### config.mk
export PLATFORM = ihp-sg13g2
export DESIGN_NAME = dht11_data_reader
export DESIGN_NICKNAME = d
export VERILOG_FILES = /design/src/rtl/dht11_data_reader.sv
export SDC_FILE = /design/constraint.sdc
export NUM_CORES = 1
export LEC_CHECK = 0
export CAP_MARGIN = 30
export CORE_MARGIN = 20
export CORE_UTILIZATION = 55
export CTS_CLUSTER_DIAMETER = 100
export DETAILED_ROUTE_END_ITERATION = 6
export DONT_BUFFER_PORTS = 1
export GPL_TIMING_DRIVEN = 0
export PLACE_DENSITY = 0.69
export SLEW_MARGIN = 30
export SYNTH_ARGS = -nofsm -noshare
export SYNTH_HDL_FRONTEND = slang
export SYNTH_SLANG_ARGS = --single-unit
export TNS_END_PERCENT = 5
### constraint.sdc
create_clock -name clk -period 4.7 [get_ports clk]
set_input_delay 0.235 -clock clk [delete_from_list [all_inputs] [get_ports clk]]
set_output_delay 0.235 -clock clk [all_outputs]
set_load 0.01 [all_outputs]
### src/rtl/dht11_data_reader.sv
// DHT11 40-bit frame receiver: decodes bits by high-pulse width after the
// start/response handshake, verifies the checksum and latches the readings.
module dht11_data_reader #(
    parameter int BIT_THRESHOLD = 40,
    parameter int TIMEOUT_CYC   = 200
) (
    input  logic       clk,
    input  logic       rst,
    input  logic       start,
    input  logic       data_in,
    output logic [7:0] hum_int,
    output logic [7:0] hum_dec,
    output logic [7:0] temp_int,
    output logic [7:0] temp_dec,
    output logic       data_valid,
    output logic       checksum_err,
    output logic       timeout_err,
    output logic       busy
);

    typedef enum logic [2:0] {
        IDLE,
        WAIT_LOW,
        WAIT_HIGH,
        MEASURE,
        CHECK
    } state_t;

    localparam logic [15:0] TIMEOUT_LIM = 16'(TIMEOUT_CYC);
    localparam logic [15:0] THRESH      = 16'(BIT_THRESHOLD);

    logic        sync1_q, sync2_q;
    logic        start_q;
    state_t      state_q, state_d;
    logic [15:0] cnt_q, cnt_d;
    logic [5:0]  bit_cnt_q, bit_cnt_d;
    logic [39:0] shift_q, shift_d;
    logic [7:0]  hum_int_q, hum_int_d, hum_dec_q, hum_dec_d;
    logic [7:0]  temp_int_q, temp_int_d, temp_dec_q, temp_dec_d;
    logic        data_valid_q, data_valid_d;
    logic        checksum_err_q, checksum_err_d;
    logic        timeout_err_q, timeout_err_d;
    logic        busy_q, busy_d;

    logic        data_sync;
    logic        arm;
    logic        timed_out;
    logic [7:0]  sum;

    assign data_sync = sync2_q;
    assign arm       = start & ~start_q;
    assign timed_out = (cnt_q >= TIMEOUT_LIM);
    assign sum       = shift_q[39:32] + shift_q[31:24] + shift_q[23:16] + shift_q[15:8];

    always_comb begin
        state_d        = state_q;
        cnt_d          = cnt_q;
        bit_cnt_d      = bit_cnt_q;
        shift_d        = shift_q;
        hum_int_d      = hum_int_q;
        hum_dec_d      = hum_dec_q;
        temp_int_d     = temp_int_q;
        temp_dec_d     = temp_dec_q;
        data_valid_d   = 1'b0;
        checksum_err_d = 1'b0;
        timeout_err_d  = 1'b0;

        case (state_q)
            IDLE: begin
                if (arm) begin
                    state_d   = WAIT_LOW;
                    cnt_d     = '0;
                    bit_cnt_d = '0;
                    shift_d   = '0;
                end
            end
            WAIT_LOW: begin
                cnt_d = cnt_q + 16'd1;
                if (timed_out) begin
                    timeout_err_d = 1'b1;
                    state_d       = IDLE;
                end else if (!data_sync) begin
                    state_d = WAIT_HIGH;
                    cnt_d   = '0;
                end
            end
            WAIT_HIGH: begin
                cnt_d = cnt_q + 16'd1;
                if (timed_out) begin
                    timeout_err_d = 1'b1;
                    state_d       = IDLE;
                end else if (data_sync) begin
                    state_d = MEASURE;
                    cnt_d   = '0;
                end
            end
            MEASURE: begin
                // Timeout takes priority so a stuck-high line always aborts.
                if (timed_out) begin
                    timeout_err_d = 1'b1;
                    state_d       = IDLE;
                end else if (data_sync) begin
                    cnt_d = cnt_q + 16'd1;
                end else begin
                    shift_d   = {shift_q[38:0], (cnt_q > THRESH)};
                    bit_cnt_d = bit_cnt_q + 6'd1;
                    cnt_d     = '0;
                    state_d   = (bit_cnt_q == 6'd39) ? CHECK : WAIT_HIGH;
                end
            end
            CHECK: begin
                if (sum == shift_q[7:0]) begin
                    hum_int_d    = shift_q[39:32];
                    hum_dec_d    = shift_q[31:24];
                    temp_int_d   = shift_q[23:16];
                    temp_dec_d   = shift_q[15:8];
                    data_valid_d = 1'b1;
                end else begin
                    checksum_err_d = 1'b1;
                end
                state_d = IDLE;
            end
            default: state_d = IDLE;
        endcase

        busy_d = (state_d != IDLE);
    end

    always_ff @(posedge clk) begin
        if (rst) begin
            sync1_q        <= 1'b1;
            sync2_q        <= 1'b1;
            start_q        <= 1'b0;
            state_q        <= IDLE;
            cnt_q          <= '0;
            bit_cnt_q      <= '0;
            shift_q        <= '0;
            hum_int_q      <= '0;
            hum_dec_q      <= '0;
            temp_int_q     <= '0;
            temp_dec_q     <= '0;
            data_valid_q   <= 1'b0;
            checksum_err_q <= 1'b0;
            timeout_err_q  <= 1'b0;
            busy_q         <= 1'b0;
        end else begin
            sync1_q        <= data_in;
            sync2_q        <= sync1_q;
            start_q        <= start;
            state_q        <= state_d;
            cnt_q          <= cnt_d;
            bit_cnt_q      <= bit_cnt_d;
            shift_q        <= shift_d;
            hum_int_q      <= hum_int_d;
            hum_dec_q      <= hum_dec_d;
            temp_int_q     <= temp_int_d;
            temp_dec_q     <= temp_dec_d;
            data_valid_q   <= data_valid_d;
            checksum_err_q <= checksum_err_d;
            timeout_err_q  <= timeout_err_d;
            busy_q         <= busy_d;
        end
    end

    assign hum_int      = hum_int_q;
    assign hum_dec      = hum_dec_q;
    assign temp_int     = temp_int_q;
    assign temp_dec     = temp_dec_q;
    assign data_valid   = data_valid_q;
    assign checksum_err = checksum_err_q;
    assign timeout_err  = timeout_err_q;
    assign busy         = busy_q;

endmodule
* Word-level counts from Yosys, hierarchy flattened
Index checks and enable logic that the tools add are counted.
** Word-level totals
- Register bits :: 104
- Bits of input ports :: 4
** Operators by class
- Multiplexer cells :: 27
- Eq/ne operators :: 9
- Reduce and logical (&&, ||, !) cells :: 10
- Add/sub/neg operators :: 5
- Magnitude comparators :: 2
- Bitwise logic cells :: 4
** Operators by type and width (count)
- 2-to-1 mux 40 bit :: 3
- 2-to-1 mux 16 bit :: 6
- one-hot mux 40 bit (2 select lines) :: 1
- one-hot mux 16 bit (4 select lines) :: 1
- adder 8 bit :: 3
- 2-to-1 mux 3 bit :: 8
- 2-to-1 mux 6 bit :: 3
- adder 16 x 1 -> 16 bit (second input constant) :: 1
- greater-or-equal comparator 16 x 8 -> 1 bit (second input constant) :: 1
- > comparator 16 x 6 -> 1 bit (second input constant) :: 1
- one-hot mux 3 bit (4 select lines) :: 1
- one-hot mux 6 bit (2 select lines) :: 1
- == test 8 bit :: 1
- adder 6 x 1 -> 6 bit (second input constant) :: 1
- == test 3 x 2 -> 1 bit (second input constant) :: 2
- == test 6 bit (second input constant) :: 1
- != test 2 bit (second input constant) :: 3
- AND reduction 4 bit :: 1
- nonzero test 4 bit :: 1
- OR reduction 2 bit :: 2
- == test 3 x 1 -> 1 bit (second input constant) :: 1
- == test 3 bit (second input constant) :: 1
- logical NOT 3 bit :: 1
- 2-to-1 mux 1 bit :: 3
- other kinds (7) :: 9

* Longest topological paths before layout
Gate-level depths: netlist (run 1).
- Depth after elaboration :: 6
- Gate-level depth with buffers :: 16

* Worst setup path after synthesis (run 1)
OpenSTA, ideal clock, no wires.
- Path type :: register -> register
- From :: register shift_q[25]
- To :: register hum_dec_q[0], in the netlist hum_dec[0]
- Stages on the path, launching flop included :: 17
- Library setup time :: 0.126 ns
- Arrival time :: 1.984 ns
- Required time :: 4.574 ns
- Slack :: 2.590 ns
- Clock period less this slack :: 2.110 ns
- Cells stage by stage :: dfrbpq_1 buf_8 xnor2_1 xnor2_1 a21o_2 and2_1 a221oi_1 a21o_1 buf_2 mux2_1 a221oi_1 and2_1 buf_8 buf_16 buf_8 a21o_1 a21oi_1
** Between the ends
- Word-level cells in the longest chain between the ends :: 5
** Ends and longest elaborated chain
- from (decl) :: line 37 : logic [39:0] shift_q, shift_d;
- from (signal assigned) :: line 153 : shift_q <= shift_d;
- adder 8 bit (3 in a row) :: line 53 : assign sum = shift_q[39:32] + shift_q[31:24] + shift_q[23:16] + shift_q[15:8];
- == test 8 bit :: line 112 : if (sum == shift_q[7:0]) begin
- AND reduction 2 bit (no source line)
- to (signal assigned) :: line 155 : hum_dec_q <= hum_dec_d;
- to (decl) :: line 38 : logic [7:0] hum_int_q, hum_int_d, hum_dec_q, hum_dec_d;
Every way passes these cells.
A chain may end at the register's enable or synchronous reset.

* Worst setup path in the final report (run 1)
- From :: register shift_q[21]
- To :: register hum_dec_q[2], in the netlist hum_dec[2]
** Between the ends
- Word-level cells in the longest chain between the ends :: 4
** Ends and longest elaborated chain (line)
- adder 8 bit (2 in a row) :: 53
- == test 8 bit :: 112
- AND reduction 2 bit (no source line)
Every way passes these cells.

==> results of run 1 <==
## critical path: stages, from the launching register on
cell and delay [ns]:
dfrbpq_1 0.20, buf_8 0.08, buf_1 0.16, xnor2_1 0.18, xnor2_1 0.13, xnor2_1 0.17
xor2_1 0.31, xnor2_1 0.16, nand3_1 0.11, mux2_1 0.13, a221oi_1 0.24, and2_1 0.16
buf_8 0.08, buf_16 0.06, buf_1 0.31, buf_16 0.16, buf_1 0.17, nand3_1 0.14
a21oi_1 0.11
## per-stage QoR
stage	hold slack (ns)	total power [W]	cells
floorplan	0.266	0.00125	838
global placement	0.277	0.00126	838
detailed placement	0.290	0.00127	878
CTS	0.0119	0.00205	903
global route	0.00101	0.00209	903
finish	0.0262	0.00204	903
## report_power, final
group	internal (W)	switching, W
sequential	0.00120	0.00000222
combinational	0.0000129	0.0000406
clock	0.000515	0.000266
total	0.00173	0.000309
## routing by layer
layer	vias up	global-route usage, %	routed length (um)
Metal1	2782	-	-
Metal4	4	0.385	968
Metal5	-	0	37
Metal3	154	13.1	9070
Metal2	2375	23.0	11800
## how the worst max path moves through the flow
stage | startpoint | to | slack, ns | cells after the start
floorplan | shift_q[25] | hum_dec[0] | 2.59 | 16
global placement | shift_q[9] | temp_int[2] | 2.23 | 15
detailed placement | shift_q[21] | hum_dec[2] | 1.49 | 18
CTS | shift_q[21] | hum_dec[2] | 1.47 | 18
global route | shift_q[21] | hum_dec[2] | 1.21 | 18
finish | shift_q[21] | hum_dec[2] | 1.49 | 18
## cells in the mapped netlist, drive strengths merged (3+ instances only)
cell and instances:
dfrbpq 104, a21oi 92, nand3 86, buf 72, nand2 69, inv 48
nor2 47, xnor2 42, a21o 41, o21ai 22, xor2 19, and2 16
nor2b 10, a221oi 9, nand2b 9, and3 7, nor3 7, a22oi 5
mux2 5, nand4 5, nor4 5, or2 4, or3 3
## cell families (layout without fill, tap and decap cells)
logic type,count (synthesis),count (layout),share of synthesized area [%]
simple gates,274,274,20.5
compound gates,169,169,15.1
buf+inv,120,185,11.3
flops,104,104,44.2
xor+xnor,61,61,7.69
mux,6,6,1.12
other cells,1,104,0.0630
## cells in the final DEF, fill, tap and decap left out
| cell | n |
|---|---|
| dfrbpq_1 | 104 |
| nand4_1 | 5 |
| o21ai_1 | 22 |
| and3_1 | 7 |
| a21o_2 | 1 |
| buf_1 | 72 |
| a221oi_1 | 9 |
| mux2_1 | 5 |
| xor2_1 | 19 |
| or2_1 | 4 |
| nor2b_1 | 10 |
| a21oi_1 | 92 |
| buf_16 | 20 |
| mux4_1 | 1 |
| nor2_1 | 47 |
| tiehi | 104 |
| nand2_1 | 69 |
| xnor2_1 | 42 |
| and4_1 | 2 |
| inv_1 | 56 |
| nand3_1 | 86 |
| or3_1 | 3 |
| buf_8 | 15 |
| nor3_1 | 7 |
| nor4_1 | 5 |
| and2_1 | 16 |
| a21o_1 | 40 |
| buf_4 | 18 |
| buf_2 | 4 |
| nand3b_1 | 2 |
| a22oi_1 | 5 |
| nand2b_1 | 9 |
| or4_1 | 2 |
## flip-flops by register name, indices dropped and copies added, names as in the netlist, 3 cells and up
register,count
temp_dec,8
hum_int,8
state_q,3
hum_dec,8
temp_int,8
bit_cnt_q,6
shift_q,40
cnt_q,16
## final cells by class
class | count | area, um^2
clock inverter | 8 | 43.5
sequential | 104 | 5090
buffer | 72 | 1040
inverter | 48 | 261
fill | 1024 | 6860
multi-input combinational | 510 | 5110
tie | 104 | 755
timing repair buffer | 40 | 290
clock buffer | 17 | 749
==> impl_metrics.json, run 1 <==
{
  "design_area_um2": 13400,
  "cts_max_path_buffers": 2,
  "antenna-diode-count": 0,
  "grt_overflow_total": 0,
  "post_cts_resized": 0,
  "netlist_top_cells_area": "dfrbpq_1 44%, a21oi_1 7.2%, nand3_1 6.8%",
  "reg2reg_depth": 18,
  "timing.final.ws_setup_ns": 1.49,
  "grt_pass1_vias": 5192,
  "hold_buffers": 0,
  "cts.clk_slew.worst_paths_ns": 0.03,
  "htree_levels": 4,
  "slew_viol_final": 0,
  "p_leak_nw": 501,
  "yosysTopAreaCellShare_pct": 44.2,
  "r2r_slack_ns": 1.49,
  "grt_pass1_wl_um": 34300,
  "vdd_drop_max_uv": 6180,
  "placed_cell_area_um2": 12600,
  "clock_sinks": 104,
  "wl_per_cell_um": 24.2,
  "ys.flop_type": "dfrbpq_1",
  "worstHoldPathCells": 1,
  "required_ns": 4.87,
  "gp_routability_congestion": 0.510,
  "die_w_um": 185,
  "grt_max_degree": 17,
  "first_pass_iters": 5,
  "yosysSeqAreaShare_pct": 44.2,
  "coreArea_um2": 20200,
  "yosys_register_bits": 104,
  "r2r_end": "hum_dec[2]",
  "cp-start-kind": "flop",
  "taps": 0,
  "rsz0062_at_grt": "false",
  "fmax_mhz": 311,
  "area_growth_pct": 15.9,
  "endpoint_kind": "flop",
  "die_area_um2": 34100,
  "min_from": "start",
  "cts_tree": "built",
  "pre_cts_ws_ns": 1.49,
  "maxSlewHeadroom_pct": 84.7,
  "hold_viol": 0,
  "crit_path_max_fanout": 8,
  "wl_um": 21900,
  "postCtsSetupBuffers": 0,
  "drive_above_1_share_pct": 6.42,
  "violations": "fanout limit",
  "port_buffers": 0,
  "drt_iter0_markers": 249,
  "setup_tns_ns": 0,
  "crit_arrival_ns": 3.38,
  "vias_per_cell": 5.89,
  "initial_core_util_pct": 57.0,
  "min_to": "start_q",
  "p_per_area_nw_per_um2": 153,
  "synth_area_um2": 11500,
  "ys.warnings.count": 1,
  "clockRootBuffer": "buf_8",
  "syn_inst": 735,
  "die_y_um": 185,
  "cap_violations": 0,
  "numCtsBuffers": 17,
  "io_pins": 40,
  "nNetsFinal": 901,
  "skew_ns": 0.0124,
  "min_period_ns": 3.21,
  "crit_type": "reg -> reg",
  "grt_antenna_before_repair": 0,
  "drc": 0,
  "ys_types": 33,
  "hpwl_um": 17200,
  "fin_crit_sh_pct": 68.3,
  "worst_pin_slew_ns": 0.384,
  "yosysTopAreaCell": "dfrbpq_1",
  "final_antenna_net_count": 0,
  "rows": 37,
  "setup_violations": 0,
  "synth.avg_cell_area_um2": 15.7,
  "clock_latency_ns": 0.30,
  "dr_total_vias": 5315,
  "outcome": "complete, but fails checks",
  "drv_fanout": 1,
  "worstHoldPathType": "in -> reg",
  "track_usage_pct": 8.80,
  "utilization_pct": 66.1,
  "r2r-start": "shift_q[21]"
}
Note: power is estimated with default switching activity, not from simulation.
==> run 2, diff against run 1 <==
==> constraint.sdc (replaced) <==
create_clock -name clk -period 3.3 [get_ports clk]
set_input_delay 0.165 -clock clk [delete_from_list [all_inputs] [get_ports clk]]
set_output_delay 0.165 -clock clk [all_outputs]
set_load 0.01 [all_outputs]
==> run 2 against run 1 <==
Compared with the run above: the flow still finishes with violations (fanout limit); final cell count grew 0.44%; total power grew 42%; worst setup slack lost 1.1 ns; global-route usage is essentially flat; fmax grew 8.7%; sequential share of layout area shrank 0.14 points; critical endpoint unchanged.
==> impl_metrics.json, run 2 (synthesis gave the netlist of run 1 again) <==
{
  "use_metal3_pct": 13.1,
  "slew_viol_final": 0,
  "cts_tree": "built",
  "p_per_area_nw_per_um2": 217,
  "first_pass_iters": 5,
  "min_period_ns": 2.96,
  "numCtsBuffers": 17,
  "utilization_pct": 66.3,
  "port_buffers": 0,
  "grt_use_metal4_pct": 0.385,
  "gr-usage-metal2_pct": 23.0,
  "grt_pass1_wl_um": 34300,
  "track_usage_pct": 8.80,
  "timing.final.ws_setup_ns": 0.345,
  "maxSlewHeadroom_pct": 86.9,
  "final_antenna_net_count": 0,
  "gp_routability_congestion": 0.510,
  "cts.clk_slew.worst_paths_ns": 0.03,
  "worstHoldPathType": "in -> reg",
  "skew_ns": 0.0123,
  "r2r-start": "shift_q[18]",
  "grt_pass1_vias": 5197,
  "drc": 0,
  "slowest_stage": "xnor2_1",
  "power.share.switching_pct": 15.1,
  "die_y_um": 185,
  "hpwl_um": 17200,
  "crit_arrival_ns": 3.12,
  "drv_fanout": 1,
  "p_leak_nw": 499,
  "drive_above_1_share_pct": 6.62,
  "reg_top3": "shift_q: 40 flops, cnt_q: 16 flops",
  "rsz0062_at_grt": "false",
  "grt_overflow_total": 0,
  "reg2reg_depth": 18,
  "seqPwrFrac_pct": 59.0,
  "p_int_w": 0.00246,
  "pwr-share-clk_pct": 38.3,
  "drt_iter0_markers": 264,
  "endpoint_kind": "flop",
  "initial_core_util_pct": 57.0,
  "die_w_um": 185,
  "pre_cts_ws_ns": 0.0884,
  "final_cell_mix": "104 x dfrbpq_1, 104 x tiehi, 92 x a21oi_1",
  "cp_cell_sequence": "buf_8 -> xnor2_1 -> xnor2_1 -> nor2_1 -> and2_1 -> a221oi_1 -> a21o_1 -> buf_2 -> mux2_1 -> a221oi_1 -> and2_1 -> buf_8 -> buf_16 -> buf_2 -> buf_16 -> buf_1 -> nand3_1 -> a21oi_1",
  "hold_viol": 0,
  "cts_max_path_buffers": 2,
  "setup_tns_ns": 0,
  "crit_type": "reg -> reg",
  "required_ns": 3.47,
  "htree_levels": 4,
  "crit_path_start": "shift_q[18]",
  "grt-busiest-layer": "Metal2",
  "grt_max_degree": 17,
  "clockRootBuffer": "buf_8",
  "r2r_end": "hum_dec[2]",
  "worstHoldPathCells": 3,
  "violations": "fanout limit",
  "die_area_um2": 34100,
  "clock_sinks": 104,
  "vias_per_cell": 5.87,
  "min_to": "state_q[2]",
  "area_growth_pct": 16.3,
  "min_from": "rst",
  "cap_violations": 0,
  "cp-start-kind": "flop",
  "largest_reg_flops": 40,
  "worst_pin_slew_ns": 0.328,
  "grt_antenna_before_repair": 0,
  "wl_per_cell_um": 24.1,
  "antenna-diode-count": 0,
  "critPathMaxStageDelay_ns": 0.29,
  "coreArea_um2": 20200,
  "dr_total_vias": 5328,
  "regMostFlops": "shift_q",
  "rows": 37,
  "switchingPower_w": 0.000439,
  "vdd_drop_max_uv": 8700,
  "fin_crit_sh_pct": 89.5,
  "crit_path_max_fanout": 8,
  "wl_um": 21900,
  "outcome": "complete, but fails checks",
  "fmax_mhz": 338,
  "nNetsFinal": 905,
  "io_pins": 40,
  "clock_latency_ns": 0.30,
  "power.total_w": 0.00290,
  "taps": 0,
  "setup_violations": 0,
  "r2r_slack_ns": 0.34,
  "combPwrFrac_pct": 2.7
}
-- run 2: cell types whose count changed in the layout (fill, tap and decap cells not counted) --
cell	delta
buf_2	+2
dlygate4sd3_1	+2
-- run 2: how the worst max path moves through the flow --
stage	end	slack [ns]	depth (start not counted)
5_1_grt	hum_dec[2]	0.03	17
3_5_place_dp	hum_dec[2]	0.09	18
4_1_cts	hum_dec[2]	0.07	18
3_3_place_gp	temp_int[2]	0.83	15
6_report	hum_dec[2]	0.34	18
2_1_floorplan	hum_dec[0]	1.19	16
-- run 2: timing repair --
item / 4_1_cts / 5_1_grt
gates resized for setup: 0 / 1
endpoints found under the setup margin: 0 / 25
endpoints found under the hold margin: 2 / 0
hold buffers: 2 / 0
setup buffers: 0 / 2
-- run 2: cell type report --
| type | count | area (um^2) |
|---|---|---|
| plain buffers | 72 | 1040 |
| clock buffers | 17 | 749 |
| clock inverters | 8 | 43.5 |
| fillers | 1020 | 6810 |
| inverters | 48 | 261 |
| multi-input cells | 510 | 5110 |
| flip-flops and latches | 104 | 5090 |
| tie cells | 104 | 755 |
| repair buffers | 44 | 341 |
-- run 2: worst max-delay path, delay by kind of cell (launching register included) --
family / cells / cell delay (ns)
buffers and inverters: 7 / 0.82
DFF: 1 / 0.19
and+or+nand+nor: 4 / 0.54
AOI/OAI and AO/OA: 4 / 0.70
muxes: 1 / 0.18
xor gates and xnor gates: 2 / 0.38
-- run 2: stage by stage --
step / cell area, um^2 / hold WS (ns) / instances
CTS: 13400 / 0.119 / 905
finish: 13400 / 0.127 / 907
floorplan: 12300 / 0.255 / 838
global route: 13400 / 0.118 / 907
detailed placement: 12600 / 0.262 / 878
global placement: 12300 / 0.260 / 838
-- run 2: metal layers --
metal   up-vias  wire [um]
Metal5        -          1
Metal4        2        908
Metal3      146       9080
Metal2     2390      11900
Metal1     2790          -
-- run 2: power by group through the flow --
stage | Sequential [W] | Clock, W | Combinational (W)
after global routing | 0.00171 | 0.00118 | 0.0000867
after CTS | 0.00171 | 0.00113 | 0.0000746
after floorplan | 0.00173 | 0 | 0.0000502
final | 0.00171 | 0.00111 | 0.0000774
after detailed placement | 0.00173 | 0 | 0.0000729
after global placement | 0.00173 | 0 | 0.0000647
==> run 3, diff against run 2 <==
--- a/config.mk
+++ b/config.mk
@@ -6,6 +6,7 @@
 export NUM_CORES = 1
 export LEC_CHECK = 0
 export CAP_MARGIN = 30
+export CORE_ASPECT_RATIO = 2
 export CORE_MARGIN = 20
 export CORE_UTILIZATION = 55
 export CTS_CLUSTER_DIAMETER = 100
==> run 3 against run 2 <==
Compared with the run above: the run still ends with fanout limit unresolved; routed wire length grew 2.8%; flip-flop and latch count stayed put; final cell count rose by 0.11%; highest routed layer unchanged; worst hold slack better by 0.015 ns.
==> impl_metrics.json, run 3 (synthesis gave the netlist of run 1 again) <==
{
  "vias_per_cell": 5.98,
  "timing.final.ws_setup_ns": 0.274,
  "grt_overflow_total": 0,
  "combPwrFrac_pct": 2.7,
  "cts_tree": "built",
  "die_y_um": 245,
  "crit_arrival_ns": 3.20,
  "largest_reg_flops": 40,
  "grt_pass1_wl_um": 35100,
  "power.share.switching_pct": 15.1,
  "regMostFlops": "shift_q",
  "hold_viol": 0,
  "outcome": "complete, but fails checks",
  "track_usage_pct": 9.28,
  "violations": "fanout limit",
  "seqPwrFrac_pct": 59.1,
  "die_w_um": 142,
  "die_area_um2": 34800,
  "slew_viol_final": 0,
  "port_buffers": 0,
  "area_growth_pct": 16.4,
  "skew_ns": 0.00406,
  "power.total_w": 0.00290,
  "required_ns": 3.47,
  "pre_cts_ws_ns": 0.0124,
  "pwr-share-clk_pct": 38.2,
  "gp_routability_congestion": 0.483,
  "regArea_um2": 5090,
  "rows": 53,
  "cp-start-kind": "flop",
  "hpwl_um": 18200,
  "grt_antenna_before_repair": 0,
  "dp.cells": 878,
  "clock_sinks": 104,
  "maxSlewHeadroom_pct": 87.2,
  "p_per_area_nw_per_um2": 216,
  "reg_top3": "shift_q: 40 flops, cnt_q: 16 flops",
  "wl_per_cell_um": 24.8,
  "final_cell_mix": "104 x dfrbpq_1, 104 x tiehi, 92 x a21oi_1",
  "setup_tns_ns": 0,
  "cts_max_path_buffers": 2,
  "cts.clk_slew.worst_paths_ns": 0.03,
  "cap_violations": 0,
  "nNetsFinal": 906,
  "clockRootBuffer": "buf_8",
  "setup_violations": 0,
  "vdd_drop_max_uv": 4090,
  "switchingPower_w": 0.000437,
  "fin_crit_sh_pct": 91.7,
  "antenna-diode-count": 0,
  "numCtsBuffers": 17,
  "grt_pass1_vias": 5027,
  "whs_ns": 0.142,
  "p_leak_nw": 505,
  "clock_latency_ns": 0.30,
  "taps": 0,
  "rsz0062_at_grt": "false",
  "coreArea_um2": 20400,
  "fmax_mhz": 331,
  "p_int_w": 0.00246,
  "io_pins": 40,
  "fillers": 1067,
  "initial_core_util_pct": 56.5,
  "endpoint_kind": "flop",
  "worstHoldPathType": "in -> reg",
  "crit_path_max_fanout": 8,
  "min_period_ns": 3.03,
  "final_antenna_net_count": 0,
  "wl_um": 22500,
  "drive_above_1_share_pct": 6.61,
  "crit_type": "reg -> reg",
  "fin_cells": 908,
  "worst_pin_slew_ns": 0.322,
  "dr_total_vias": 5428,
  "first_pass_iters": 5,
  "multi_input_comb_area_um2": 5110,
  "drc": 0,
  "htree_levels": 4,
  "drv_fanout": 1,
  "grt_max_degree": 17,
  "drt_iter0_markers": 384
}
run 3: cell count changes in the layout (fill, tap and decap cells not counted), sizes merged:
cell | previous run | this run
buf | 131 | 132
run 3: cell type report:
| cell class | count | area share (%) |
|---|---|---|
| Buffer | 72 | 7.77 |
| Clock buffer | 17 | 5.59 |
| Clock inverter | 8 | 0.325 |
| Inverter | 48 | 1.95 |
| Multi-Input combinational cell | 510 | 38.1 |
| Sequential cell | 104 | 38.0 |
| Tie cell | 104 | 5.63 |
| Timing Repair Buffer | 45 | 2.60 |
run 3: final timing paths:
kind                    start     endpoint  slack (ns)  cells after the start
setup / recovery  shift_q[21]  temp_int[2]        0.27                     19
hold / removal          start   state_q[0]        0.14                      3
setup reg to reg  shift_q[21]  temp_int[2]        0.27                     19
hold reg to reg       sync1_q    data_sync        0.29                      1
run 3: per-stage QoR:
step / util [%] / instance area, um^2
detailed placement: 61.6 / 12600
finish: 65.8 / 13400
CTS: 65.7 / 13400
global placement: 60.2 / 12300
global route: 65.8 / 13400
floorplan: - / 12300
run 3: power by group through the flow:
stage	registers [W]	logic (W)	clock network (W)
2_1_floorplan	0.00173	0.0000502	0
3_3_place_gp	0.00173	0.0000656	0
3_5_place_dp	0.00173	0.0000744	0
4_1_cts	0.00171	0.0000762	0.00113
5_1_grt	0.00171	0.0000892	0.00118
6_report	0.00171	0.0000783	0.00111
run 3: routing by layer:
metal   GRT usage, %  routed length [um]  up-vias
Metal5             0                  10        -
Metal4         0.469                1700        2
Metal3          10.1                7240      244
Metal2          28.8               13500     2374
Metal1             -                   -     2808
run 3: critical path, cell delays in order (launching register included):
cell and delay, ns:
dfrbpq_1 0.19, buf_8 0.08, buf_1 0.16, xnor2_1 0.21, xnor2_1 0.14, xnor2_1 0.18
xor2_1 0.14, buf_2 0.12, xor2_1 0.12, nand3_1 0.09, mux2_1 0.13, a221oi_1 0.31
and2_1 0.18, buf_8 0.08, buf_16 0.07, buf_2 0.18, buf_8 0.13, buf_1 0.16
a21o_1 0.15, a21oi_1 0.06
run 3: timing repair:
| action | in CTS | in global routing |
|---|---|---|
| hold endpoints to repair | 2 | 0 |
| setup endpoints to repair | 7 | 18 |
| setup buffers | 0 | 3 |
| hold buffers | 2 | 0 |
| gates resized for setup | 1 | 0 |
